===== config.mk =====
export PLATFORM = ihp-sg13g2
export DESIGN_NAME = csa_compressor_pipe
export DESIGN_NICKNAME = d
export VERILOG_FILES = /design/src/rtl/csa_compressor_pipe.sv
export SDC_FILE = /design/constraint.sdc
export NUM_CORES = 1
export LEC_CHECK = 0
export ABC_AREA = 1
export BUFFER_PORTS_ARGS = -buffer_cell sg13g2_buf_2
export CAP_MARGIN = 15
export CORE_MARGIN = 24
export CORE_UTILIZATION = 45
export DETAILED_ROUTE_END_ITERATION = 10
export GPL_ROUTABILITY_DRIVEN = 0
export PLACE_DENSITY = 0.71
export SYNTH_ARGS = -nofsm -noshare
export SYNTH_HDL_FRONTEND = slang
export SYNTH_SLANG_ARGS = --single-unit

===== constraint.sdc =====
create_clock -name clk -period 1.6 [get_ports clk]
set_input_delay 0.16 -clock clk [delete_from_list [all_inputs] [get_ports clk]]
set_output_delay 0.16 -clock clk [all_outputs]
set_load 0.03 [all_outputs]

===== src/rtl/csa_compressor_pipe.sv =====
// csa_compressor_pipe: pipelined N:2 carry-save compressor built from levels
// of 3:2 CSAs, one register stage per level, valid/ready flow control.
// Optional build macro CSA_FINAL_ADD_EN adds a registered final adder stage
// that produces out_sum = out_s1 + out_s2.

// Single 3:2 carry-save adder slice; the carry is pre-shifted and its MSB dropped.
module csa_3to2 #(
  parameter int WIDTH = 32
) (
  input  logic [WIDTH-1:0] a_i,
  input  logic [WIDTH-1:0] b_i,
  input  logic [WIDTH-1:0] c_i,
  output logic [WIDTH-1:0] s_o,
  output logic [WIDTH-1:0] c_o
);
  assign s_o = a_i ^ b_i ^ c_i;
  assign c_o = ((a_i & b_i) | (a_i & c_i) | (b_i & c_i)) << 1;
endmodule

module csa_compressor_pipe #(
  parameter int WIDTH   = 32,
  parameter int NUM_OPS = 4
) (
  input  logic                       clk,
  input  logic                       rst_n,
  input  logic                       in_valid,
  output logic                       in_ready,
  input  logic [NUM_OPS*WIDTH-1:0]   in_ops,
  output logic                       out_valid,
  input  logic                       out_ready,
  output logic [WIDTH-1:0]           out_s1,
  output logic [WIDTH-1:0]           out_s2
`ifdef CSA_FINAL_ADD_EN
  ,
  output logic [WIDTH-1:0]           out_sum
`endif
);

  // Live vector count after lvl reduction levels.
  function automatic int vec_cnt(input int n, input int lvl);
    int c;
    c = n;
    for (int i = 0; i < lvl; i++) c = 2 * (c / 3) + c % 3;
    return c;
  endfunction

  // Number of 3:2 levels needed to reach two vectors.
  function automatic int num_levels(input int n);
    int c;
    int l;
    c = n;
    l = 0;
    for (int i = 0; i < 8; i++) begin
      if (c > 2) begin
        c = 2 * (c / 3) + c % 3;
        l++;
      end
    end
    return l;
  endfunction

  localparam int LVLS = num_levels(NUM_OPS);
`ifdef CSA_FINAL_ADD_EN
  localparam int FA = 1;
`else
  localparam int FA = 0;
`endif
  localparam int STAGES = LVLS + FA;

  if (NUM_OPS < 3 || NUM_OPS > 8) begin : g_bad_num_ops
    $error("csa_compressor_pipe: NUM_OPS must be in 3..8");
  end

  typedef logic [NUM_OPS-1:0][WIDTH-1:0] vecs_t;

  // stg[0] is the operand set at the input; stg[k] is the register of level k,
  // zero-padded above its live vector count.
  vecs_t               stg [LVLS:0];
  logic [STAGES:1]     vld_q;
  logic [STAGES:0]     vld_pipe;
  logic [STAGES+1:1]   rdy;
  logic [STAGES:1]     ld;

  assign vld_pipe = {vld_q, in_valid};

  // Ready chains combinationally from the output back toward the input.
  always_comb begin
    rdy = '0;
    rdy[STAGES+1] = out_ready;
    for (int k = STAGES; k >= 1; k--) rdy[k] = ~vld_q[k] | rdy[k+1];
  end

  assign ld        = vld_pipe[STAGES-1:0] & rdy[STAGES:1];
  assign in_ready  = rdy[1];
  assign out_valid = vld_q[STAGES];

  // A stage's valid follows its upstream whenever the stage can accept.
  always_ff @(posedge clk or negedge rst_n) begin
    if (!rst_n) begin
      vld_q <= '0;
    end else begin
      for (int k = 1; k <= STAGES; k++) begin
        if (rdy[k]) vld_q[k] <= vld_pipe[k-1];
      end
    end
  end

  assign stg[0] = in_ops;

  for (genvar k = 0; k < LVLS; k++) begin : g_lvl
    localparam int NIN  = vec_cnt(NUM_OPS, k);
    localparam int NOUT = vec_cnt(NUM_OPS, k + 1);
    localparam int NG   = NIN / 3;
    localparam int NR   = NIN % 3;

    logic [NOUT-1:0][WIDTH-1:0] dat_d;
    logic [NOUT-1:0][WIDTH-1:0] dat_q;

    // Groups of three go through a CSA: sum to even slot, carry to odd slot.
    for (genvar j = 0; j < NG; j++) begin : g_csa
      csa_3to2 #(.WIDTH(WIDTH)) u_csa (
        .a_i (stg[k][3*j]),
        .b_i (stg[k][3*j+1]),
        .c_i (stg[k][3*j+2]),
        .s_o (dat_d[2*j]),
        .c_o (dat_d[2*j+1])
      );
    end

    // Leftover vectors ride along unchanged behind the CSA outputs.
    for (genvar j = 0; j < NR; j++) begin : g_pass
      assign dat_d[2*NG+j] = stg[k][3*NG+j];
    end

    // Level register loads only on a transfer into this stage.
    always_ff @(posedge clk or negedge rst_n) begin
      if (!rst_n)        dat_q <= '0;
      else if (ld[k+1])  dat_q <= dat_d;
    end

    assign stg[k+1] = {{((NUM_OPS - NOUT) * WIDTH){1'b0}}, dat_q};
  end

  // Padding slots of the stage arrays are never read by the reduction.
  logic unused_stg;
  always_comb begin
    unused_stg = 1'b0;
    for (int k = 0; k <= LVLS; k++) unused_stg = unused_stg ^ (^stg[k]);
  end

`ifdef CSA_FINAL_ADD_EN
  logic [WIDTH-1:0] s1_q, s2_q, sum_q, sum_d;

  assign sum_d = stg[LVLS][0] + stg[LVLS][1];

  // Final adder stage; s1/s2 are re-registered to stay aligned with the sum.
  always_ff @(posedge clk or negedge rst_n) begin
    if (!rst_n) begin
      s1_q  <= '0;
      s2_q  <= '0;
      sum_q <= '0;
    end else if (ld[STAGES]) begin
      s1_q  <= stg[LVLS][0];
      s2_q  <= stg[LVLS][1];
      sum_q <= sum_d;
    end
  end

  assign out_s1  = s1_q;
  assign out_s2  = s2_q;
  assign out_sum = sum_q;
`else
  assign out_s1 = stg[LVLS][0];
  assign out_s2 = stg[LVLS][1];
`endif

endmodule


==> impl_results.md, run 1 <==
* Wire per inst at 21.6 microns
* Sw Ratio at 24.7%
* Max-cap violations at 0
* 1st-pass router iterations at 5
* Antenna Nets Post-Route at 0
* DR vias/cell at 5.20
* Final Cell Area at 20000 sq um
* Setup violations, final at 0
* Yosys top cell area share at 48.8%
* Largest net degree at the start of global routing at 17
* YS warnings at 1
* Simple logic cell fraction of the synthesized area at 30.1%
* Rows at 49
* # Post-CTS Setup Buffers at 0
* CTS buffer count at 49
* Failing checks: max-fanout violations
* Leading area contributor after synthesis: dfrbpq_1
* DIE WIDTH at 237 microns
* Largest family of logic cells by synthesized area: simple AND/OR/NAND/NOR gates
* IO Port Bufs at 196
* Synthesized area at 16100 sq um
* Clock Root Buffer: buf_8
* Req. time, crit path at 1850 ps
* Worst Setup Path Type: input port to flip-flop
* Synth Register Bits at 160
* Final #Nets at 1657
* Startpoint class of the critical path: input port
* Fin Clk Skew at 3.71 ps
* Worst hold path class: input port to flip-flop
* Tapcells at 0
* Slew headroom at 89.2%
* Distinct cells, synth at 21
* ANT cells at 0
* Post-Place Cell Area at 18000 sq um
* Vias in the first global route at 7850
* Max-slew violation count at 0
* Pins over their fanout limit at 1
* H-Tree Level Count at 5
* CORE AREA at 34900 sq um
* Area growth, synth to finish at 24.3%
* Setup TNS at 0 ps
* DR WL Metal4 at 796 microns
* Final hold violations at 0
* CP Max Fanout at 8
* Sequential power share at 49.8%
* Post-synthesis mux area share at 0%
* Initial antenna violation count at 0
* Cells after Synth at 1201
* Gate power share at 19.8%
* Share of cells above drive strength 1 at 17.1%
* Sequential share of the synthesized area at 48.8%
* Ports at 198
* Post-synthesis compound-gate area fraction at 7.05%
* Metal2 WL at 18.4 mm
* Initial core utilization at 46.0%
* Worst-Margin Slew at 271 ps
* RSZ-0062 raised after global routing: false
* Post-synthesis xor/xnor area fraction at 3.25%
* Worst-path clk slew at 30 ps
* CTS max path bufs at 3
* Residual DRC at 0
* Syn Area/Cell at 13.4 sq um
* DIE AREA at 56200 sq um
* Metal3 wire length at 13.8 mm
* Final HPWL DP at 26.6 mm
* Outcome: finished, violations left
* Worst-Skew Late Latency at 370 ps
* Psw at 0.00350 W
* CTS sink count at 160
* Net count after synthesis at 1333
* Synth area leaders: dfrbpq_1, nand2_1, inv_1
* Int Pwr at 0.0107 W
* Gr usage total at 7.74%
* Crit share post-route at 81.3%
* Vias at 7912
* GRT overflow at 0
* Cell Pwr Density at 708 nW/um^2
* Fin crit period at 1300 ps
* Worst vdd ir at 0.0291 V
* Leak at 1070 nW
* First-pass GRT wire length at 50.2 mm
* Fmax achieved at 768 MHz
* Commonest cells post-synth: nand2_1, inv_1, dfrbpq_1
* Crit end category: flip-flop
* Synth Flop Type: dfrbpq_1
* Worst Path Arrival at 1550 ps
* Routed WL at 32.9 mm
* Clock Power Share at 30.4%
* DRT iter0 DRCs at 381
* Die height at 237 microns
* TritonCTS clock tree: built
* Most numerous cell in the Yosys netlist: nand2_1
## critical path: stages
cell           delay [ps]
dlygate4sd3_1         360
buf_2                  80
inv_2                  30
nand3_1               130
nand2_2               180
buf_2                 170
buf_2                 130
buf_1                 170
nand2_1                90
nand2_1                50
## area by class of cell
cell class	count	area, sq um
Timing Repair Buffer	309	2980
Tie cell	1	7.26
Clock buffer	49	1500
Inverter	212	1170
Fill cell	1917	15000
Multi-Input combinational cell	792	6490
Sequential cell	160	7840
## state kept, by name, summed over array words and instances (netlist names)
register and flops:
g_lvl.dat_q 95, vld_q 2, out_s1 32, out_s2 31
## repair_timing
item	4_1_cts	5_1_grt
hold buffers	32	0
endpoints found under the hold margin	32	0
resized for setup	0	0
## metrics by stage
step,hold slack (ps),util (%),power (W),std cells,setup slack [ps]
after floorplan,257,-,0.00876,1201,451
after global placement,279,51.4,0.00980,1442,371
after detailed placement,280,51.4,0.00987,1442,304
after CTS,12.5,57.2,0.0143,1523,303
after global routing,21.9,57.2,0.0148,1523,216
final,20.5,57.2,0.0142,1523,298
## per-layer routing
layer | vias up | global-route usage [%] | part of all wire [%]
Metal3 | 130 | 11.8 | 42
Metal1 | 4450 | - | -
Metal4 | 0 | 0 | 2.4
Metal2 | 3332 | 20.0 | 56
Metal5 | - | 0 | 0
## power groups by stage
stage / clock, W / sequential [W] / combinational, W
2_1_floorplan: 0 / 0.00755 / 0.00121
3_3_place_gp: 0 / 0.00709 / 0.00272
3_5_place_dp: 0 / 0.00709 / 0.00278
4_1_cts: 0.00435 / 0.00706 / 0.00284
5_1_grt: 0.00453 / 0.00713 / 0.00312
6_report: 0.00430 / 0.00705 / 0.00280
## cells in the final DEF (no fill, tap or decap)
cell type	synthesis	routed
buf_2	12	201
nand3_1	125	125
inv_8	1	1
tielo	1	1
nand2b_1	11	11
nor2_1	32	32
a21oi_1	62	62
nor3_1	1	1
buf_16	1	16
nand2_1	460	460
xor2_1	1	1
xnor2_1	35	35
buf_4	7	2
inv_2	2	2
dfrbpq_1	160	160
nand2_2	1	1
and2_1	1	1
buf_1	4	70
o21ai_1	63	63
buf_8	12	37
dlygate4sd3_1	0	32
inv_1	209	209
## worst paths after layout
check / end / startpoint / cells after the start / slack (ps)
min in group asynchronous: g_lvl[0].dat_q[1] / rst_n / 1 / 70
worst max register to register: g_lvl[0].dat_q[29] / vld_q[2] / 7 / 350
worst max-delay path: g_lvl[0].dat_q[29] / out_ready / 10 / 300
max in group asynchronous: g_lvl[0].dat_q[9] / rst_n / 4 / 1000
worst min-delay path: g_lvl[0].dat_q[67] / in_ops[99] / 3 / 20
worst min register to register: out_s2[29] / out_s2[29] / 2 / 290
## logic make-up (layout without fill, tap and decap cells)
logic type,Yosys count,count (layout)
AOI/OAI and AO/OA,125,125
and+or+nand+nor,631,631
other,1,1
buffers and inverters,248,570
xor gates and xnor gates,36,36
DFF,160,160
Note: power is estimated with default switching activity, not from simulation.
==> run 2: changes to the inputs <==
ABC_AREA = 0   (was 1)
PLACE_DENSITY = 0.75   (was 0.71)
clock period = 1.15 ns   (was 1.6 ns; I/O delays follow)
==> run 2 against run 1 <==
The run still ends with max-fanout violations unresolved. Via count decreased by 30%. Largest power group unchanged. Highest routed layer unchanged. Utilization increased by 4.1 points. First-iteration DRC count decreased by 49%. Sequential power increased by 48%. Critical path depth decreased by 6. Power increased by 46%. Synthesized area decreased by 9.4%. Global-route usage decreased by 0.87 points. Count of clock-buffer cells in the layout increased by 1. Flip-flop and latch count unchanged.
==> impl_results.md, run 2 <==
* Hold Path Stages at 3 (unchanged)
* DR WL Metal4 at 190 microns (was 796 microns)
* GRT overflow at 0 (unchanged)
* Sequential power share at 50.0% (was 49.8%)
* Worst-path clk slew at 30 ps (about the same)
* Largest net degree at the start of global routing at 17 (unchanged)
* 1st-pass router iterations at 5 (unchanged)
* FF-to-FF End: g_lvl[0].dat_q[58] (was g_lvl[0].dat_q[29])
* DRT iter0 DRCs at 195 (was 381)
* ANT cells at 0 (unchanged)
* Fin crit period at 1080 ps
* Path depth of the worst reg2reg path at 4 (was 7)
* Metal2 WL at 15.8 mm (was 18.4 mm)
* Int Pwr at 0.0160 W (was 0.0107 W)
* Cells resized by post-CTS repair at 0 (unchanged)
* Antenna Nets Post-Route at 0 (unchanged)
* Initial antenna violation count at 0 (unchanged)
* Cts hold-fix bufs at 34 (was 32)
* Setup violations, final at 0 (unchanged)
* Critical register-to-register path startpoint: vld_q[1] (was vld_q[2])
* Initial core utilization at 46.7% (was 46.0%)
* Routed WL at 27.7 mm (was 32.9 mm)
* Wire per inst at 27.5 microns (was 21.6 microns)
* Max-slew violation count at 0 (unchanged)
* Share of cells above drive strength 1 at 28.7% (was 17.1%)
* Outcome: finished, violations left (unchanged)
* # Post-CTS Setup Buffers at 0 (unchanged)
* DIE AREA at 51900 sq um (was 56200 sq um)
* Most numerous cell in the Yosys netlist: dfrbpq_1 (was nand2_1)
* Final HPWL DP at 21.4 mm (was 26.6 mm)
* Pins over their fanout limit at 1 (unchanged)
* Failing checks: max-fanout violations (unchanged)
* Synth area leaders: dfrbpq_1, mux2_1, xnor2_1 (was dfrbpq_1, nand2_1, inv_1)
* Leak at 938 nW (was 1070 nW)
* Gr usage total at 6.86% (was 7.74%)
* Largest Register: g_lvl.dat_q (unchanged)
* Synth Register Bits at 160 (unchanged)
* Yosys top cell area share at 53.8% (was 48.8%)
* Tapcells at 0 (unchanged)
* Post-Place Cells at 900 (was 1442)
* Req. time, crit path at 1400 ps (was 1850 ps)
* Leading area contributor after synthesis: dfrbpq_1 (unchanged)
* Synth Flop Type: dfrbpq_1 (unchanged)
* RSZ-0062 raised after global routing: false (unchanged)
* Psw at 0.00474 W (was 0.00350 W)
* Cell Pwr Density at 1080 nW/um^2 (was 708 nW/um^2)
* DIE WIDTH at 228 microns (was 237 microns)
* Fmax achieved at 929 MHz
* Startpoint class of the critical path: flip-flop (was input port)
* Slew headroom at 90.7% (was 89.2%)
* Metal3 wire length at 11.7 mm (was 13.8 mm)
* Worst-Margin Slew at 234 ps (was 271 ps)
* Final hold violations at 0 (unchanged)
* Final Non-Filler Cells at 1008 (was 1523)
* Crit end category: flip-flop (unchanged)
* Net count after synthesis at 787 (was 1333)
* Syn Area/Cell at 22.2 sq um (was 13.4 sq um)
* Post-Place Cell Area at 16700 sq um (was 18000 sq um)
* CORE AREA at 31200 sq um (was 34900 sq um)
* YS warnings at 1 (unchanged)
* Vias in the first global route at 5917 (was 7850)
* Worst Setup Path Type: flip-flop to flip-flop (was input port to flip-flop)
* Sw Ratio at 22.9% (was 24.7%)
* Max-cap violations at 0 (unchanged)
* Top library cells by usage in the layout, fill and taps aside: buf_2, dfrbpq_1, mux2_1 (was nand2_1, inv_1, buf_2)
* CTS buffer count at 49 (unchanged)
* CTS max path bufs at 3 (unchanged)
* Worst hold path class: input port to flip-flop (unchanged)
* Cells after Synth at 655 (was 1201)
* Worst R2R Setup Slack at 70 ps (was 350 ps)
* TritonCTS clock tree: built (unchanged)
* Commonest non-fill, non-tap cell in the layout: buf_2 (was nand2_1)
* IO Port Bufs at 196 (unchanged)
* Area growth, synth to finish at 31.4% (was 24.3%)
* Worst vdd ir at 0.0123 V (was 0.0291 V)
* Synthesized area at 14600 sq um (was 16100 sq um)
* Worst Hold End: g_lvl[0].dat_q[24] (was g_lvl[0].dat_q[67])
* Largest register FFs at 95 (unchanged)
* H-Tree Level Count at 5 (unchanged)
* Worst Path Arrival at 1320 ps (was 1550 ps)
* DR vias/cell at 5.47 (was 5.20)
* Residual DRC at 0 (unchanged)
* CTS sink count at 160 (unchanged)
* Hold Crit Start: in_ops[24] (was in_ops[99])
* Final Cell Area at 19100 sq um (was 20000 sq um)
* Distinct cells, synth at 18 (was 21)
* Final #Nets at 1141 (was 1657)
* Final hold slack at 22.7 ps (was 20.5 ps)
* Worst-Skew Late Latency at 380 ps (was 370 ps)
* Die height at 228 microns (was 237 microns)
* Commonest cells post-synth: dfrbpq_1, mux2_1, xnor2_1 (was nand2_1, inv_1, dfrbpq_1)
* Ports at 198 (unchanged)
* CP Max Fanout at 8 (unchanged)
* Gate power share at 21.3% (was 19.8%)
* Sequential share of the synthesized area at 53.8% (was 48.8%)
* Clock Root Buffer: buf_8 (unchanged)
* First-pass GRT wire length at 40.6 mm (was 50.2 mm)
* Rows at 46 (was 49)
* Fin Clk Skew at 20.8 ps (was 3.71 ps)
* Vias at 5513 (was 7912)
* Clock Power Share at 28.7% (was 30.4%)
* Setup TNS at 0 ps (unchanged)
* Crit share post-route at 93.6%
==> run 2: cell type report <==
cell class / instances / area [sq um]
clock buffers: 50 / 1510
fillers: 1475 / 12100
flip-flops and latches: 160 / 7840
repair buffers: 322 / 3550
tie cells: 1 / 7.26
multi-input cells: 475 / 6230
==> run 2: power by group through the flow <==
stage	Sequential [W]	Clock, W	Combinational (W)
2_1_floorplan	0.0111	0	0.00200
5_1_grt	0.0105	0.00626	0.00476
6_report	0.0104	0.00595	0.00442
3_5_place_dp	0.0104	0	0.00434
4_1_cts	0.0104	0.00600	0.00443
3_3_place_gp	0.0104	0	0.00427
==> run 2: how the worst max path moves through the flow <==
stage,start,to,slack [ps]
after floorplan,vld_q[2],g_lvl[0].dat_q[94],2
after global placement,out_ready,g_lvl[0].dat_q[7],130
after detailed placement,vld_q[1],g_lvl[0].dat_q[3],50
after CTS,vld_q[1],g_lvl[0].dat_q[5],50
after global routing,vld_q[1],g_lvl[0].dat_q[23],6
final,vld_q[1],g_lvl[0].dat_q[58],70
==> run 2: worst max-delay path: stages (launching register included) <==
cell and delay (ps):
dfrbpq_1 200, nand3b_1 170, nand2_2 180, buf_1 210
mux2_1 200
==> run 2: through the flow <==
stage               power (W)  util [%]  setup slack, ps
floorplan              0.0131         -             1.72
global placement       0.0147      53.4              130
detailed placement     0.0148      53.4             49.2
CTS                    0.0208      60.0             50.1
global route           0.0215      61.3             5.86
finish                 0.0207      61.3             73.4
==> run 2: logic make-up after synthesis <==
group	after synthesis	share of synthesized area, %
buffers and inverters	19	3.39
DFF	160	53.8
muxes	158	19.7
AOI/OAI and AO/OA	61	3.80
and+or+nand+nor	129	6.54
other	1	0.0498
xor gates and xnor gates	127	12.7
==> run 2: metal layers <==
metal   vias to the layer above  part of all wire [%]  GRT usage, %
Metal1                     3060                     -             -
Metal2                     2431                    57          17.4
Metal3                       22                    42          10.8
Metal4                        0                  0.68             0
Metal5                        -                     0             0
==> run 3: changes to the inputs <==
PLACE_DENSITY = 0.72   (was 0.75)
clock period = 1.3 ns   (was 1.15 ns; I/O delays follow)
==> run 3 against run 2 <==
The run still ends with max-fanout violations unresolved. Clock skew fell by 16 ps. Die area did not move. Non-clock buffer count fell by 27. Sequential power fell by 12%. Power fell by 12%. Global-route usage barely moved. Worst setup slack improved by 120 ps. Critical path type is now input port to flip-flop. Largest cell class unchanged. Highest routed layer unchanged.
==> impl_results.md, run 3 (synthesis results as in run 2) <==
* Post-Place Cells at 897 (was 900)
* Largest Register: g_lvl.dat_q (unchanged)
* DIE AREA at 51900 sq um (unchanged)
* Largest net degree at the start of global routing at 17 (unchanged)
* CORE AREA at 31200 sq um (unchanged)
* Wire per inst at 27.1 microns (was 27.5 microns)
* Slew headroom at 91.0% (was 90.7%)
* Req. time, crit path at 1550 ps (was 1400 ps)
* Sw Ratio at 22.7% (was 22.9%)
* Worst-path cell chain: dlygate4sd3_1, buf_2, nand3b_1, nand2_2, buf_8, buf_1, mux2_2 (was nand3b_1, nand2_2, buf_1, mux2_1)
* First-pass GRT wire length at 40.2 mm (was 40.6 mm)
* Int Pwr at 0.0141 W (was 0.0160 W)
* Pre-CTS worst setup slack at 193 ps (was 49.2 ps)
* Tapcells at 0 (unchanged)
* Final Non-Filler Cells at 980 (was 1008)
* Rows at 46 (unchanged)
* Fmax achieved at 904 MHz
* Residual DRC at 0 (unchanged)
* H-Tree Level Count at 5 (unchanged)
* Ports at 198 (unchanged)
* DIE WIDTH at 228 microns (unchanged)
* Initial antenna violation count at 0 (unchanged)
* Pins over their fanout limit at 1 (unchanged)
* CP Max Fanout at 8 (unchanged)
* Worst-Skew Late Latency at 370 ps (was 380 ps)
* Area growth, synth to finish at 27.5% (was 31.4%)
* Worst-path clk slew at 30 ps (about the same)
* Fin crit period at 1110 ps
* Vias at 5327 (was 5513)
* Crit share post-route at 85.1%
* Psw at 0.00413 W (was 0.00474 W)
* Path depth of the worst reg2reg path at 5 (was 4)
* Worst vdd ir at 0.00934 V (was 0.0123 V)
* # Post-CTS Setup Buffers at 0 (unchanged)
* Gate power share at 21.0% (was 21.3%)
* Crit end category: flip-flop (unchanged)
* Worst-Margin Slew at 225 ps (was 234 ps)
* Clock Power Share at 28.8% (was 28.7%)
* Final hold violations at 0 (unchanged)
* TritonCTS clock tree: built (unchanged)
* Antenna Nets Post-Route at 0 (unchanged)
* Final Core Density at 59.5% (was 61.3%)
* Worst path slowest cell: dlygate4sd3_1 (was buf_1)
* IO Port Bufs at 196 (unchanged)
* Sequential power share at 50.2% (was 50.0%)
* Setup TNS at 0 ps (unchanged)
* 1st-pass router iterations at 4 (was 5)
* Final #Nets at 1114 (was 1141)
* Vias in the first global route at 5870 (was 5917)
* RSZ-0062 raised after global routing: false (unchanged)
* DR vias/cell at 5.44 (was 5.47)
* Crit path largest cell delay at 370 ps (was 210 ps)
* Max-cap violations at 0 (unchanged)
* Gr usage total at 6.85% (was 6.86%)
* Clock Root Buffer: buf_8 (unchanged)
* Max-slew violation count at 0 (unchanged)
* Commonest non-fill, non-tap cell in the layout: buf_2 (unchanged)
* ANT cells at 0 (unchanged)
* Setup violations, final at 0 (unchanged)
* Cell Pwr Density at 979 nW/um^2 (was 1080 nW/um^2)
* Leak at 953 nW (was 938 nW)
* Worst Path Arrival at 1350 ps (was 1320 ps)
* Worst hold path class: input port to async pin (was input port to flip-flop)
* Initial core utilization at 46.7% (unchanged)
* Die height at 228 microns (unchanged)
* Top library cells by usage in the layout, fill and taps aside: buf_2, dfrbpq_1, mux2_1 (unchanged)
* GRT overflow at 0 (unchanged)
* Fin Clk Skew at 4.79 ps (was 20.8 ps)
* PnR worst setup slack at 194 ps (was 73.4 ps)
* Worst Setup Path Type: input port to flip-flop (was flip-flop to flip-flop)
* CTS sink count at 160 (unchanged)
* CTS buffer count at 49 (unchanged)
* Routed WL at 26.6 mm (was 27.7 mm)
* DRT iter0 DRCs at 147 (was 195)
* Startpoint class of the critical path: input port (was flip-flop)
* Share of cells above drive strength 1 at 28.3% (was 28.7%)
* CTS max path bufs at 3 (unchanged)
* Failing checks: max-fanout violations (unchanged)
* Outcome: finished, violations left (unchanged)
* Largest register FFs at 95 (unchanged)
* Final HPWL DP at 21.3 mm (was 21.4 mm)
* Total power draw at 0.0182 W (was 0.0207 W)
==> run 3: cell types whose count changed in the layout (fill, tap and decap cells not counted), sizes merged <==
cell / before / now
dlygate4sd3: 58 / 34
buf: 314 / 310
==> run 3: layer usage <==
layer   wire (microns)  part of all wire (%)  vias to the layer above  GRT usage (%)
Metal5               0                     0                        -              0
Metal4             116                  0.44                        0              0
Metal3           11700                    44                       22           11.0
Metal2           14700                    55                     2306           17.1
Metal1               -                     -                     2999              -
==> run 3: worst max-delay path, delay by kind of cell <==
family | cells | cell delay (ps)
buf+inv | 4 | 740
mux | 1 | 230
simple gates | 2 | 260
==> run 3: worst paths after layout <==
| path | start | endpoint | slack (ps) |
|---|---|---|---|
| worst min register to register | vld_q[1] | vld_q[2] | 310 |
| worst max-delay path | out_ready | g_lvl[0].dat_q[31] | 190 |
| max in group asynchronous | rst_n | g_lvl[0].dat_q[75] | 840 |
| min in group clk | in_ops[29] | g_lvl[0].dat_q[29] | 40 |
| worst min-delay path | rst_n | g_lvl[0].dat_q[44] | 30 |
| worst max register to register | vld_q[1] | g_lvl[0].dat_q[31] | 230 |
==> run 3: repair_timing <==
action                    4_1_cts  5_1_grt
hold endpoints to repair       34        0
hold buffers                   34        0
resized for setup               0        0
==> run 3: layout make-up <==
class	instances	area, sq um
multi-input combinational	475	6230
sequential	160	7840
timing repair buffer	295	3000
fill	1523	12600
tie	1	7.26
clock buffer	49	1500
==> run 3: power by group through the flow <==
| stage | Clock [W] | Sequential (W) | Combinational (W) |
|---|---|---|---|
| after floorplan | 0 | 0.00984 | 0.00177 |
| after global placement | 0 | 0.00918 | 0.00377 |
| after detailed placement | 0 | 0.00921 | 0.00382 |
| after CTS | 0.00529 | 0.00917 | 0.00390 |
| after global routing | 0.00551 | 0.00929 | 0.00414 |
| final | 0.00523 | 0.00914 | 0.00382 |
==> run 3: metrics by stage <==
step / cell area (sq um) / hold WS (ps)
floorplan: 14600 / 227
global placement: 16500 / 289
detailed placement: 16500 / 302
CTS: 18600 / 18.0
global route: 18600 / 12.0
finish: 18600 / 28.5
